## src/rtl/seq_datapath_pkg.sv

```systemverilog
// seq_datapath_pkg: shared types for the self-sequencing register/ALU datapath.
//   op_e      - 3-bit command opcodes
//   state_e   - sequencer FSM states
//   is_alu_op - true for ops that go through LOAD_T/EXEC
// Optional feature macro: SEQ_DATAPATH_ADD_EN (makes op 101 ADD legal).
package seq_datapath_pkg;

  typedef enum logic [2:0] {
    OP_LDI = 3'b000,
    OP_MOV = 3'b001,
    OP_XOR = 3'b010,
    OP_AND = 3'b011,
    OP_SHL = 3'b100,
    OP_ADD = 3'b101,
    OP_RS6 = 3'b110,
    OP_RS7 = 3'b111
  } op_e;

  typedef enum logic [1:0] {
    IDLE   = 2'd0,
    LOAD_T = 2'd1,
    EXEC   = 2'd2,
    WB     = 2'd3
  } state_e;

  function automatic logic is_alu_op(input op_e op);
    case (op)
      OP_XOR, OP_AND, OP_SHL: return 1'b1;
`ifdef SEQ_DATAPATH_ADD_EN
      OP_ADD:                 return 1'b1;
`endif
      default:                return 1'b0;
    endcase
  endfunction

endpackage

```

## src/rtl/seq_datapath_alu.sv

```systemverilog
// seq_datapath_alu: combinational DATA_W-wide ALU.
//   op     in  op_e          operation
//   a      in  DATA_W        first operand (tmp, i.e. old R[rd])
//   b      in  DATA_W        second operand (R[rs])
//   result out DATA_W        a op b, truncated to DATA_W
//   carry  out 1             ADD carry-out (only with SEQ_DATAPATH_ADD_EN)
module seq_datapath_alu
  import seq_datapath_pkg::*;
#(
  parameter int DATA_W = 8
) (
  input  op_e               op,
  input  logic [DATA_W-1:0] a,
  input  logic [DATA_W-1:0] b,
`ifdef SEQ_DATAPATH_ADD_EN
  output logic              carry,
`endif
  output logic [DATA_W-1:0] result
);

  always_comb begin
    result = a;
`ifdef SEQ_DATAPATH_ADD_EN
    carry  = 1'b0;
`endif
    case (op)
      OP_XOR: result = a ^ b;
      OP_AND: result = a & b;
      OP_SHL: result = a << 1;
`ifdef SEQ_DATAPATH_ADD_EN
      OP_ADD: {carry, result} = {1'b0, a} + {1'b0, b};
`endif
      default: result = a;
    endcase
  end

endmodule

```

## src/rtl/seq_datapath.sv

```systemverilog
// seq_datapath: register file plus ALU, one register-transfer command per
// valid/ready handshake, sequenced internally through a tmp register.
//   clk, rst_n        clock, async active-low reset
//   cmd_valid/ready   command handshake (ready only in IDLE)
//   cmd_op/rd/rs/imm  command fields, latched at accept
//   done, err         one-cycle retire pulse; err set for illegal op/index
//   out               R[OUT_REG]
//   dbg_idx/dbg_data  combinational debug read, 0 for out-of-range index
//   carry             ADD carry-out, only with SEQ_DATAPATH_ADD_EN
// Optional feature macro: SEQ_DATAPATH_ADD_EN.
module seq_datapath
  import seq_datapath_pkg::*;
#(
  parameter  int DATA_W  = 8,
  parameter  int NREGS   = 4,
  parameter  int OUT_REG = 0,
  localparam int IDX_W   = $clog2(NREGS)
) (
  input  logic              clk,
  input  logic              rst_n,
  input  logic              cmd_valid,
  output logic              cmd_ready,
  input  logic [2:0]        cmd_op,
  input  logic [IDX_W-1:0]  cmd_rd,
  input  logic [IDX_W-1:0]  cmd_rs,
  input  logic [DATA_W-1:0] cmd_imm,
  output logic              done,
  output logic              err,
`ifdef SEQ_DATAPATH_ADD_EN
  output logic              carry,
`endif
  output logic [DATA_W-1:0] out,
  input  logic [IDX_W-1:0]  dbg_idx,
  output logic [DATA_W-1:0] dbg_data
);

  typedef logic [NREGS-1:0][DATA_W-1:0] rf_t;

  // Loop-compare read so an out-of-range index (NREGS not a power of 2)
  // never indexes past the array; it just returns 0.
  function automatic logic [DATA_W-1:0] rf_rd(input rf_t rf, input logic [IDX_W-1:0] idx);
    logic [DATA_W-1:0] v;
    v = '0;
    for (int i = 0; i < NREGS; i++)
      if (idx == IDX_W'(i)) v = rf[i];
    return v;
  endfunction

  function automatic logic in_range(input logic [IDX_W-1:0] idx);
    return (int'(idx) < NREGS);
  endfunction

  state_e            state_q, state_d;
  rf_t               regs_q, regs_d;
  logic [DATA_W-1:0] tmp_q, tmp_d;
  op_e               op_q, op_d;
  logic [IDX_W-1:0]  rd_q, rd_d, rs_q, rs_d;
  logic              eflag_q, eflag_d;
  logic              done_q, done_d;
  logic              err_q, err_d;
  logic [DATA_W-1:0] alu_res;
  op_e               cmd_op_e;
  logic              cmd_legal;
`ifdef SEQ_DATAPATH_ADD_EN
  logic              alu_carry;
  logic              tc_q, tc_d;      // carry captured in EXEC, published at WB
  logic              carry_q, carry_d;
`endif

  assign cmd_op_e  = op_e'(cmd_op);
  assign cmd_legal = (cmd_op_e == OP_LDI) || (cmd_op_e == OP_MOV) || is_alu_op(cmd_op_e);

  seq_datapath_alu #(.DATA_W(DATA_W)) u_alu (
    .op     (op_q),
    .a      (tmp_q),
    .b      (rf_rd(regs_q, rs_q)),
`ifdef SEQ_DATAPATH_ADD_EN
    .carry  (alu_carry),
`endif
    .result (alu_res)
  );

  always_comb begin
    state_d = state_q;
    regs_d  = regs_q;
    tmp_d   = tmp_q;
    op_d    = op_q;
    rd_d    = rd_q;
    rs_d    = rs_q;
    eflag_d = eflag_q;
    done_d  = 1'b0;
    err_d   = 1'b0;
`ifdef SEQ_DATAPATH_ADD_EN
    tc_d    = tc_q;
    carry_d = carry_q;
`endif
    case (state_q)
      IDLE: begin
        if (cmd_valid) begin
          op_d    = cmd_op_e;
          rd_d    = cmd_rd;
          rs_d    = cmd_rs;
          eflag_d = 1'b0;
          if (!cmd_legal || !in_range(cmd_rd) || !in_range(cmd_rs)) begin
            eflag_d = 1'b1;
            state_d = WB;
          end else if (cmd_op_e == OP_LDI) begin
            tmp_d   = cmd_imm;
            state_d = WB;
          end else if (cmd_op_e == OP_MOV) begin
            tmp_d   = rf_rd(regs_q, cmd_rs);
            state_d = WB;
          end else begin
            state_d = LOAD_T;
          end
        end
      end
      LOAD_T: begin
        tmp_d   = rf_rd(regs_q, rd_q);
        state_d = EXEC;
      end
      EXEC: begin
        tmp_d   = alu_res;
`ifdef SEQ_DATAPATH_ADD_EN
        tc_d    = alu_carry;
`endif
        state_d = WB;
      end
      WB: begin
        if (!eflag_q) begin
          for (int i = 0; i < NREGS; i++)
            if (rd_q == IDX_W'(i)) regs_d[i] = tmp_q;
`ifdef SEQ_DATAPATH_ADD_EN
          if (op_q == OP_ADD) carry_d = tc_q;
`endif
        end
        done_d  = 1'b1;
        err_d   = eflag_q;
        state_d = IDLE;
      end
      default: state_d = IDLE;
    endcase
  end

  always_ff @(posedge clk or negedge rst_n) begin
    if (!rst_n) begin
      state_q <= IDLE;
      regs_q  <= '0;
      tmp_q   <= '0;
      op_q    <= OP_LDI;
      rd_q    <= '0;
      rs_q    <= '0;
      eflag_q <= 1'b0;
      done_q  <= 1'b0;
      err_q   <= 1'b0;
`ifdef SEQ_DATAPATH_ADD_EN
      tc_q    <= 1'b0;
      carry_q <= 1'b0;
`endif
    end else begin
      state_q <= state_d;
      regs_q  <= regs_d;
      tmp_q   <= tmp_d;
      op_q    <= op_d;
      rd_q    <= rd_d;
      rs_q    <= rs_d;
      eflag_q <= eflag_d;
      done_q  <= done_d;
      err_q   <= err_d;
`ifdef SEQ_DATAPATH_ADD_EN
      tc_q    <= tc_d;
      carry_q <= carry_d;
`endif
    end
  end

  assign cmd_ready = (state_q == IDLE);
  assign done      = done_q;
  assign err       = err_q;
  assign out       = regs_q[OUT_REG];
  assign dbg_data  = rf_rd(regs_q, dbg_idx);
`ifdef SEQ_DATAPATH_ADD_EN
  assign carry     = carry_q;
`endif

endmodule
```

## config.mk

```make
export PLATFORM = ihp-sg13g2
export DESIGN_NAME = seq_datapath
export DESIGN_NICKNAME = d
export VERILOG_FILES = /design/src/rtl/seq_datapath_pkg.sv /design/src/rtl/seq_datapath_alu.sv /design/src/rtl/seq_datapath.sv
export SDC_FILE = /design/constraint.sdc
export NUM_CORES = 1
export LEC_CHECK = 0
export BUFFER_PORTS_ARGS = -buffer_cell sg13g2_buf_4
export CORE_MARGIN = 22
export CORE_UTILIZATION = 28
export CTS_BUF_LIST = sg13g2_buf_16
export CTS_CLUSTER_DIAMETER = 80
export DETAILED_ROUTE_END_ITERATION = 8
export GPL_TIMING_DRIVEN = 0
export PLACE_DENSITY = 0.47
export SYNTH_ARGS = -nofsm -noshare
export SYNTH_HDL_FRONTEND = slang
export SYNTH_HIERARCHICAL = 1
export SYNTH_SLANG_ARGS = --single-unit
```

## constraint.sdc

```tcl
create_clock -name clk -period 1.68 [get_ports clk]
set_input_delay 0 -clock clk [delete_from_list [all_inputs] [get_ports clk]]
set_output_delay 0 -clock clk [all_outputs]
set_load 0.01 [all_outputs]
```

After elaboration in Yosys (flattened, before gate mapping)

Cells that the tools add are included.

Memories: 0
Bits in read-only memories: 0
Flip-flop bits (word level): 52
Memory bits (writable): 0
Input port bits: 20
Latch bits: 0
Word-level logic and storage cells: 88

$mul: 0
Equality and inequality tests: 26
Bitwise operators: 3
$lt $le $gt $ge: 0
Div/mod/pow operators: 0
Reductions and logical operators: 16
Add/subtract/negate cells: 0
Shift operators: 0
Mux-type cells: 31

Operators with widths:

| cell               | number |
|---|---|
| $mux 8             | 20 |
| $pmux 8 s3         | 2 |
| $eq 2x2->1 const B | 10 |
| $eq 3x2->1 const B | 4 |
| $reduce_and 3->1   | 4 |
| $eq 2x1->1 const B | 5 |
| $logic_not 2->1    | 5 |
| $and 8x8->8        | 1 |
| $mux 2             | 4 |
| $pmux 2 s4         | 1 |
| $xor 8x8->8        | 1 |
| $eq 3x3->1 const B | 2 |
| $reduce_and 5->1   | 1 |
| $mux 1             | 4 |
| $ne 4x1->1 const B | 1 |
| $eq 3x1->1 const B | 1 |
| $logic_not 3->1    | 1 |
| $ne 3x1->1 const B | 1 |
| $reduce_bool 3->1  | 1 |
| $reduce_or 3->1    | 1 |
| $logic_or 1x1->1   | 2 |
| $ne 2x1->1 const B | 1 |
| $ne 2x2->1 const B | 1 |
| $reduce_and 2->1   | 1 |
| $not 1->1          | 1 |

Longest topological paths before layout

Gate-level depths: netlist of run 1.

Depth in word-level cells: 10
Depth in mapped cells: 10
Gate-level depth less buffers: 9

Cells and area by module

Netlist of run 1, hierarchy kept.

By module, submodules not included:

| module           | times used | area an instance (um^2) | cells each | sequential area each (um^2) |
|---|---|---|---|---|
| seq_datapath     | 1          | 5569.9                  | 228        | 2547.4 |
| seq_datapath_alu | 1          | 752.7                   | 78         | 0.0 |

Worst setup path after synthesis of run 1

Ideal clock, no wire load.

Path kind: reg-to-reg
Start: register rs_q[1]
End: register tmp_q[6]
Period minus slack after synthesis: 1.421 ns
Slack: 0.259 ns
Required time: 1.563 ns
Stages on the path, launching flop included: 11
Setup time: 0.117 ns
Arrival: 1.304 ns
Buffers on the path: 1
Cell sequence: dfrbpq_1 > buf_1 > mux4_1 > and2_1 > a22oi_1 > o21ai_1 > a221oi_1 > nor2b_1 > mux2_1 > a221oi_1 > a21o_1

Word-level cells in the longest chain between the ends: 8

RTL lines:

| item                                       | line                                           | source |
|---|---|---|
| start: declaration                         | seq_datapath.sv:57                             | `logic [IDX_W-1:0] rd_q, rd_d, rs_q, rs_d;` |
| start signal: assignment                   | seq_datapath.sv:166                            | `rs_q <= rs_d;` |
| $logic_not 2->1                            | seq_datapath.sv:45                             | `if (idx == IDX_W'(i)) v = rf[i];` |
| $mux 8 (3 in series)                       | seq_datapath.sv:45                             |  |
| $mux 8 (*)                                 | seq_datapath.sv:45                             |  |
| $and 8x8->8 or $xor 8x8->8 (tied branches) | seq_datapath_alu.sv:28, seq_datapath_alu.sv:27 |  |
| $pmux 8 s3 (*)                             | seq_datapath_alu.sv:26                         | `case (op)` |
| via alu_res[6]                             | seq_datapath.sv:61                             | `logic [DATA_W-1:0] alu_res;` |
| $pmux 8 s3 (*)                             | seq_datapath.sv:97                             | `case (state_q)` |
| end signal: assignment                     | seq_datapath.sv:163                            | `tmp_q <= tmp_d;` |
| end: declaration                           | seq_datapath.sv:55                             | `logic [DATA_W-1:0] tmp_q, tmp_d;` |

Mark *: on every way through the listed nets, which the timed path passes. The rest lies on a longest branch.
A chain may end at the register's enable or synchronous reset.

Worst setup path in the final report of run 1

Start: register rs_q[0]
End: register tmp_q[3]

The elaborated chain is that of the path after synthesis.

==> results of run 1 <==
==> routing by layer <==
layer,global-route usage,wire length [µm]
Metal2,0.133,7830
Metal3,0.0880,6840
Metal4,0.00278,442
Metal5,0,0
==> per-stage QoR <==
stage                     std cells  setup TNS (ns)   util  power [mW]  hold slack (ns)
after detailed placement        372           -1.52  0.319        6.20            0.202
after global routing            387               0  0.341        7.77           0.0164
after CTS                       387               0  0.341        7.42           0.0134
after global placement          340               0  0.309        6.03            0.198
after floorplan                 306               0      -        5.16           0.0970
final                           387               0  0.341        7.39           0.0291
==> worst paths after layout <==
kind / startpoint / end / slack [ns] / cells after the start
setup / recovery: rs_q[0] / tmp_q[3] / 0.1 / 9
hold / removal: cmd_rd[0] / rd_q[0] / 0.03 / 2
setup reg to reg: rs_q[0] / tmp_q[3] / 0.1 / 9
hold reg to reg: eflag_q / err / 0.34 / 1
max in group asynchronous: rst_n / out[2] / 0.95 / 4
min in group asynchronous: rst_n / tmp_q[5] / 0.36 / 3
==> critical path: cells and delay by family (launching register included) <==
family	cells	cell delay (ns)
compound gates	5	0.56
mux	1	0.33
buf+inv	2	0.30
flops	1	0.16
simple gates	1	0.10
==> cells by family after synthesis <==
family	count (synthesis)	synth area share
compound gates	59	0.104
buf+inv	47	0.0692
flops	52	0.403
mux	72	0.308
simple gates	76	0.117
==> layout make-up <==
type                       count  area [µm²]
buffer                        28         327
clock buffer                   9         408
clock inverter                 4        21.8
fill                        1391       14500
inverter                      19         111
multi-input combinational    207        3340
sequential                    52        2550
timing repair buffer          68         782
==> Yosys cell counts (2+ instances only) <==
master | number | share of area
a21o_1 | 4 | 0.0080
a21oi_1 | 4 | 0.0057
a221oi_1 | 15 | 0.034
a22oi_1 | 13 | 0.022
and2_1 | 13 | 0.019
and3_1 | 10 | 0.020
buf_1 | 15 | 0.017
buf_2 | 7 | 0.010
buf_8 | 4 | 0.015
dfrbpq_1 | 52 | 0.40
inv_1 | 17 | 0.015
mux2_1 | 40 | 0.11
mux4_1 | 32 | 0.19
nand2_1 | 14 | 0.016
nand2b_1 | 8 | 0.011
nand3_1 | 6 | 0.0086
nor2_1 | 8 | 0.0092
nor2b_1 | 4 | 0.0057
nor2b_2 | 2 | 0.0040
nor4_2 | 2 | 0.0069
o21ai_1 | 23 | 0.033
or2_1 | 3 | 0.0043
==> power by group through the flow <==
stage | Clock [mW] | Sequential [mW] | Combinational (mW)
floorplan | 0 | 2.91 | 2.25
global placement | 0 | 3.07 | 2.96
detailed placement | 0 | 2.98 | 3.22
CTS | 1.19 | 2.97 | 3.26
global route | 1.24 | 3.04 | 3.49
finish | 1.18 | 2.96 | 3.24
==> registers in the layout (all words and copies together) (netlist names) <==
| name | cells |
|---|---|
| rd_q | 2 |
| done | 1 |
| out | 8 |
| op_q | 3 |
| regs_q | 24 |
| state_q | 2 |
| eflag_q | 1 |
| err | 1 |
| rs_q | 2 |
| tmp_q | 8 |
==> repair_timing <==
item / 4_1_cts / 5_1_grt
setup buffers: 2 / 0
resized for setup: 2 / 1
endpoints found under the setup margin: 23 / 1
hold endpoints to repair: 0 / 0
pin swaps: 2 / 0
==> impl_metrics.toml, run 1 <==
[status]
outcome = "completed"

[power]
p_leak_nw = 964
internal_power_mw = 5.17
p_clk_frac = 0.160
p_sw_frac = 0.300
p_switching_mw = 2.22
pwr-share-comb = 0.439
seq_power_share = 0.401
power_density_nw_per_um2 = 980
peakVddDrop_uv = 12500

[die]
die_h_um = 194
rows = 39
fp.coreArea_um2 = 22100
die-area_um2 = 37700
ios = 39
start_util = 0.286
die_w_um = 194
tap_cells = 0

[clocking]
clock_sinks = 52
cts_hold_buf = 0
cts_tree = "done"
clockBufferDepth = 2
clk_latency_ns = 0.16
h-tree-depth = 3
clk_pin_slew_ns = 0.02
cts_root_buffer = "buf_16"
numCtsBuffers = 9

[logic_synthesis]
synth.distinct_cells = 32
syn_area_um2 = 6320
yosysWarnings = 4
ys_seq_area_frac = 0.403
ys_seq_elements = 52
syn_avg_cell_area_um2 = 20.7
synth_flop_cell = "dfrbpq_1"
syn-num-nets = 326
synthCells = 306

[layout]
area_delta_synth_final_pct = 19.2
diodes = 0
final_cell_mix = "dfrbpq_1, buf_1, mux2_1"
drive_gt1_frac = 0.176
final_common_cell = "dfrbpq_1"
nets = 405
design_area_um2 = 7540

[worst_setup_path]
worst-setup-path-type = "reg2reg"
path_cells = "buf_1 -> buf_2 -> mux4_1 -> and2_1 -> a22oi_1 -> o21ai_1 -> a221oi_1 -> a221oi_1 -> o21ai_1"
end_kind = "register"
cp_slowest_cell = "mux4_1"
crit_fanout = 8
start_kind = "register"
cpPeakStageDelay_ns = 0.33
crit_required_ns = 1.71
critPathArrivalTime_ns = 1.62

[route]
num_vias = 2746
routed_wl_mm = 15.1
drt-initial-drc-count = 135
drc = 0
dr.pass1.iters = 4
viasPerCell = 7.10
antenna_left = 0
routedWlPerCell_um = 39.1

[sta]
slew_headroom = 0.820
maxClockFrequency_mhz = 632
rsz0062_at_grt = "false"
fin_crit_sh = 0.942
worst_slew_pin_slew_ns = 0.452
finClkSkew_ns = 0.00265
drv_fanout = 0
postLayoutSetupSlackWorst_ns = 0.0966
finalSetupViolCount = 0
min_period_ns = 1.58
finalMaxSlewViolations = 0
hold_violations = 0

[grt]
antenna_found_initial = 0
grt_start_max_net_pins = 9
grt_pass1_wl_mm = 22.0
gr-total-overflow = 0
first_global_vias = 2827
grt_usage = 0.0545

[run]
drv_cap = 0

[worst_hold_path]
min-delay-path-class = "in2reg"

[placed_design]
io_buffer_count = 34
place_congestion = 0.482
dp_hpwl_mm = 11.2
post_dp_cell_area_um2 = 7050
place_ws_ns = -0.139
Note: power is estimated with default switching activity, not from simulation.
==> inputs of run 2 (changes only) <==
CELL_PAD_IN_SITES_DETAIL_PLACEMENT = 0   (was default)
CELL_PAD_IN_SITES_GLOBAL_PLACEMENT = 2   (was default)
PLACE_DENSITY = 0.6   (was 0.47)
clock period = 2 ns   (was 1.68 ns; I/O delays follow)
==> impl_metrics.toml, run 2 (same netlist as run 1, synthesis figures left out) <==
[placed_design]
place_congestion = 0.475
dp_hpwl_mm = 11.3
io_buffer_count = 34

[worst_setup_path]
rrSetupSlack_ns = 0.20
end_kind = "register"
reg2reg_depth = 11
start_kind = "register"
worst-setup-path-type = "reg2reg"
crit_fanout = 8
crit_required_ns = 2.05
critPathArrivalTime_ns = 1.85

[power]
p_leak_nw = 961
peakVddDrop_uv = 8560
power.total_mw = 6.20
power_density_nw_per_um2 = 827

[route]
dr.pass1.iters = 4
drc = 0
drt-initial-drc-count = 137
antenna_left = 0
viasPerCell = 6.72
routedWlPerCell_um = 38.2
num_vias = 2589
routed_wl_mm = 14.7

[run]
drv_cap = 0

[sta]
min_period_ns = 1.80
finalMaxSlewViolations = 0
fin_crit_sh = 0.901
slew_headroom = 0.702
finClkSkew_ns = 0.00509
fin_tns_setup_ns = 0
worst_slew_pin_slew_ns = 0.748
finalSetupViolCount = 0
rsz0062_at_grt = "false"
maxClockFrequency_mhz = 555
drv_fanout = 0
hold_violations = 0

[die]
die_h_um = 194
die_w_um = 194
die-area_um2 = 37700
rows = 39
start_util = 0.286
fp.coreArea_um2 = 22100
tap_cells = 0
ios = 39

[clocking]
numCtsBuffers = 9
h-tree-depth = 3
cts_setup_buffers = 0
cts_resized = 0
cts_tree = "done"
clock_sinks = 52
clockBufferDepth = 2
cts_hold_buf = 0
cts_root_buffer = "buf_16"
clk_pin_slew_ns = 0.02
clk_latency_ns = 0.17

[grt]
gr-usage-metal4 = 0
grt_start_max_net_pins = 9
grt_pass1_wl_mm = 21.8
grtUsagemetal3 = 0.0835
first_global_vias = 2864
grt_usage = 0.0541
grt_busiest_layer = "Metal2"
antenna_found_initial = 0
gr-total-overflow = 0
gr-usage-metal2 = 0.139

[layout]
nets = 403
multiInputGateArea_um2 = 3340
largest_reg_flops = 24
fillCellCount = 1411
regArea_um2 = 2550
final_cell_mix = "dfrbpq_1, buf_1, mux2_1"
drive_gt1_frac = 0.166
area_delta_synth_final_pct = 18.6
largest_register = "regs_q"
final_common_cell = "dfrbpq_1"
diodes = 0

[worst_hold_path]
whs_path_depth = 3
min-delay-path-class = "in2reg"

[status]
outcome = "completed"
-- run 2: cell types whose count changed in the layout (fill, tap and decap cells not counted) --
cell           previous run  this run
buf_8                     6         4
dlygate4sd3_1             0         2
buf_2                     8         7
buf_4                    36        35
-- run 2: routing by layer --
layer	part of all wire	vias to the layer above	routed length [µm]
Metal3	0.44	15	6440
Metal5	0	-	0
Metal4	0.0044	0	65
Metal1	-	1392	-
Metal2	0.56	1182	8190
-- run 2: power by group --
group          internal, mW  switching [mW]
clock network         0.660           0.324
registers              2.12           0.380
logic                  1.54            1.17
-- run 2: worst max-delay path: stages (launching register included) --
cell and delay (ns):
dfrbpq_1 0.16, buf_1 0.07, buf_1 0.28, mux4_1 0.36, and2_1 0.10, a22oi_1 0.07, o21ai_1 0.07, a221oi_1 0.16
nor2b_1 0.07, mux2_1 0.12, a221oi_1 0.11, a21o_1 0.11
-- run 2: final cells by class --
class                   instances  area share
multi-input cells             207       0.445
clock inverters                 4     0.00290
repair buffers                 66      0.0992
inverters                      19      0.0148
flip-flops and latches         52       0.340
clock buffers                   9      0.0545
plain buffers                  28      0.0436
-- run 2: worst paths after layout --
check,end,start
hold reg to reg,err,eflag_q
min in group asynchronous,regs_q[24],rst_n
max in group asynchronous,regs_q[25],rst_n
setup reg to reg,tmp_q[6],rs_q[1]
hold / removal,state_q[0],cmd_valid
setup / recovery,tmp_q[6],rs_q[1]
-- run 2: metrics by stage --
stage / std cells / setup WS, ns / util / area, µm² / hold WS [ns]
final: 385 / 0.198 / 0.340 / 7500 / 0.0254
after global routing: 385 / 0.102 / 0.340 / 7500 / 0.00110
after CTS: 383 / 0.226 / 0.338 / 7460 / 0.0128
after detailed placement: 370 / 0.238 / 0.319 / 7030 / 0.197
after global placement: 340 / 0.279 / 0.309 / 6820 / 0.195
after floorplan: 306 / 0.579 / - / 6320 / 0.0970
==> inputs of run 3 (changes only) <==
BUFFER_PORTS_ARGS = default   (was -buffer_cell sg13g2_buf_4)
DONT_BUFFER_PORTS = 1   (was default)
PLACE_DENSITY = 0.57   (was 0.6)
==> impl_metrics.toml, run 3 (same netlist as run 1, synthesis figures left out) <==
[worst_setup_path]
crit_fanout = 8
crit_required_ns = 2.05
start_kind = "register"
worst-setup-path-type = "reg2reg"
end_kind = "register"
critPathArrivalTime_ns = 1.82

[route]
dr.pass1.iters = 4
dr_wl_metal4_um = 451
wl_metal3_mm = 6.36
drc = 0
num_vias = 2637
routed_wl_mm = 15.0
routedWlPerCell_um = 41.1
antenna_left = 0
drt-initial-drc-count = 149
wl_metal2_mm = 8.16
viasPerCell = 7.24

[sta]
fin_crit_sh = 0.882
worst_slew_pin_slew_ns = 0.720
finClkSkew_ns = 0.00596
min_period_ns = 1.76
finalSetupViolCount = 0
rsz0062_at_grt = "false"
fin_hold_ws_ns = 0.0601
hold_violations = 0
maxClockFrequency_mhz = 567
finalMaxSlewViolations = 0
fin_tns_setup_ns = 0
slew_headroom = 0.713
drv_fanout = 0

[power]
internal_power_mw = 4.16
p_switching_mw = 1.83
pwr-share-comb = 0.419
p_clk_frac = 0.164
peakVddDrop_uv = 5140
p_sw_frac = 0.305
seq_power_share = 0.416
power.total_mw = 5.99
p_leak_nw = 975
power_density_nw_per_um2 = 831

[grt]
gr-total-overflow = 0
grt_usage = 0.0540
grt_pass1_wl_mm = 21.6
antenna_found_initial = 0
first_global_vias = 2801
grt_start_max_net_pins = 51

[layout]
largest_reg_flops = 24
final_cell_mix = "dfrbpq_1, buf_1, mux2_1"
largest_register = "regs_q"
final_common_cell = "dfrbpq_1"
fillCellCount = 1424
diodes = 0
drive_gt1_frac = 0.0824
nets = 382
area_delta_synth_final_pct = 14.1

[die]
die_w_um = 194
ios = 39
start_util = 0.286
tap_cells = 0
fp.coreArea_um2 = 22100
rows = 39
die_h_um = 194
die-area_um2 = 37700

[clocking]
clockBufferDepth = 2
clock_sinks = 52
clk_latency_ns = 0.17
numCtsBuffers = 9
cts_tree = "done"
cts_root_buffer = "buf_16"
clk_pin_slew_ns = 0.02
cts_setup_buffers = 0
h-tree-depth = 3

[placed_design]
io_buffer_count = 0
place_congestion = 0.481
dp_hpwl_mm = 10.7

[worst_hold_path]
min-delay-path-class = "in2reg"

[status]
outcome = "completed"

[run]
drv_cap = 0
## run 3: cell count changes in the layout (fill, tap and decap cells not counted)
cell / delta
buf_4: -34
dlygate4sd3_1: +13
## run 3: cell type report
type | count | area [µm²] | area share
sequential | 52 | 2550 | 0.353
buffer | 28 | 327 | 0.0453
clock inverter | 4 | 21.8 | 0.00302
clock buffer | 9 | 408 | 0.0566
inverter | 19 | 111 | 0.0153
multi-input combinational | 207 | 3340 | 0.463
timing repair buffer | 45 | 463 | 0.0641
## run 3: metal layers
layer | share of wire | track usage | up-vias
Metal1 | - | - | 1348
Metal2 | 0.54 | 0.138 | 1235
Metal3 | 0.42 | 0.0832 | 52
Metal4 | 0.030 | 0.000724 | 2
Metal5 | 0.00013 | 0 | -
## run 3: path summary, 6_finish.rpt
| check | cells past startpoint | to | slack, ns | start |
|---|---|---|---|---|
| max | 11 | tmp_q[6] | 0.24 | rs_q[1] |
| min | 2 | rs_q[1] | 0.06 | cmd_rs[1] |
| max reg2reg | 11 | tmp_q[6] | 0.24 | rs_q[1] |
| min reg2reg | 1 | err | 0.35 | eflag_q |
| max in group asynchronous | 5 | regs_q[23] | 0.67 | rst_n |
| min in group asynchronous | 1 | op_q[2] | 0.39 | rst_n |
## run 3: worst max-delay path, cell delays in order (launching register included)
cell and delay [ns]:
dfrbpq_1 0.17, buf_1 0.07, buf_1 0.28, mux4_1 0.34, and2_1 0.10, a22oi_1 0.07, o21ai_1 0.06, a221oi_1 0.15
nor2b_1 0.06, mux2_1 0.13, a221oi_1 0.11, a21o_1 0.11
## run 3: power groups by stage
| stage | Combinational, mW | Sequential (mW) | Clock (mW) |
|---|---|---|---|
| 2_1_floorplan | 1.89 | 2.44 | 0 |
| 3_3_place_gp | 2.31 | 2.60 | 0 |
| 3_5_place_dp | 2.50 | 2.51 | 0 |
| 4_1_cts | 2.54 | 2.51 | 1.00 |
| 5_1_grt | 2.75 | 2.57 | 1.04 |
| 6_report | 2.51 | 2.50 | 0.985 |
## run 3: per-stage QoR
stage,instance area (µm²),cells,setup slack (ns),utilization
floorplan,6320,306,0.579,-
global placement,6320,306,0.275,0.286
detailed placement,6480,328,0.210,0.294
CTS,7160,356,0.208,0.324
global route,7220,364,0.0888,0.327
finish,7220,364,0.236,0.327
## run 3: timing repair
item / CTS / global route
endpoints found under the hold margin: 65 / 0
gates resized for setup: 0 / 0
hold buffers: 15 / 0
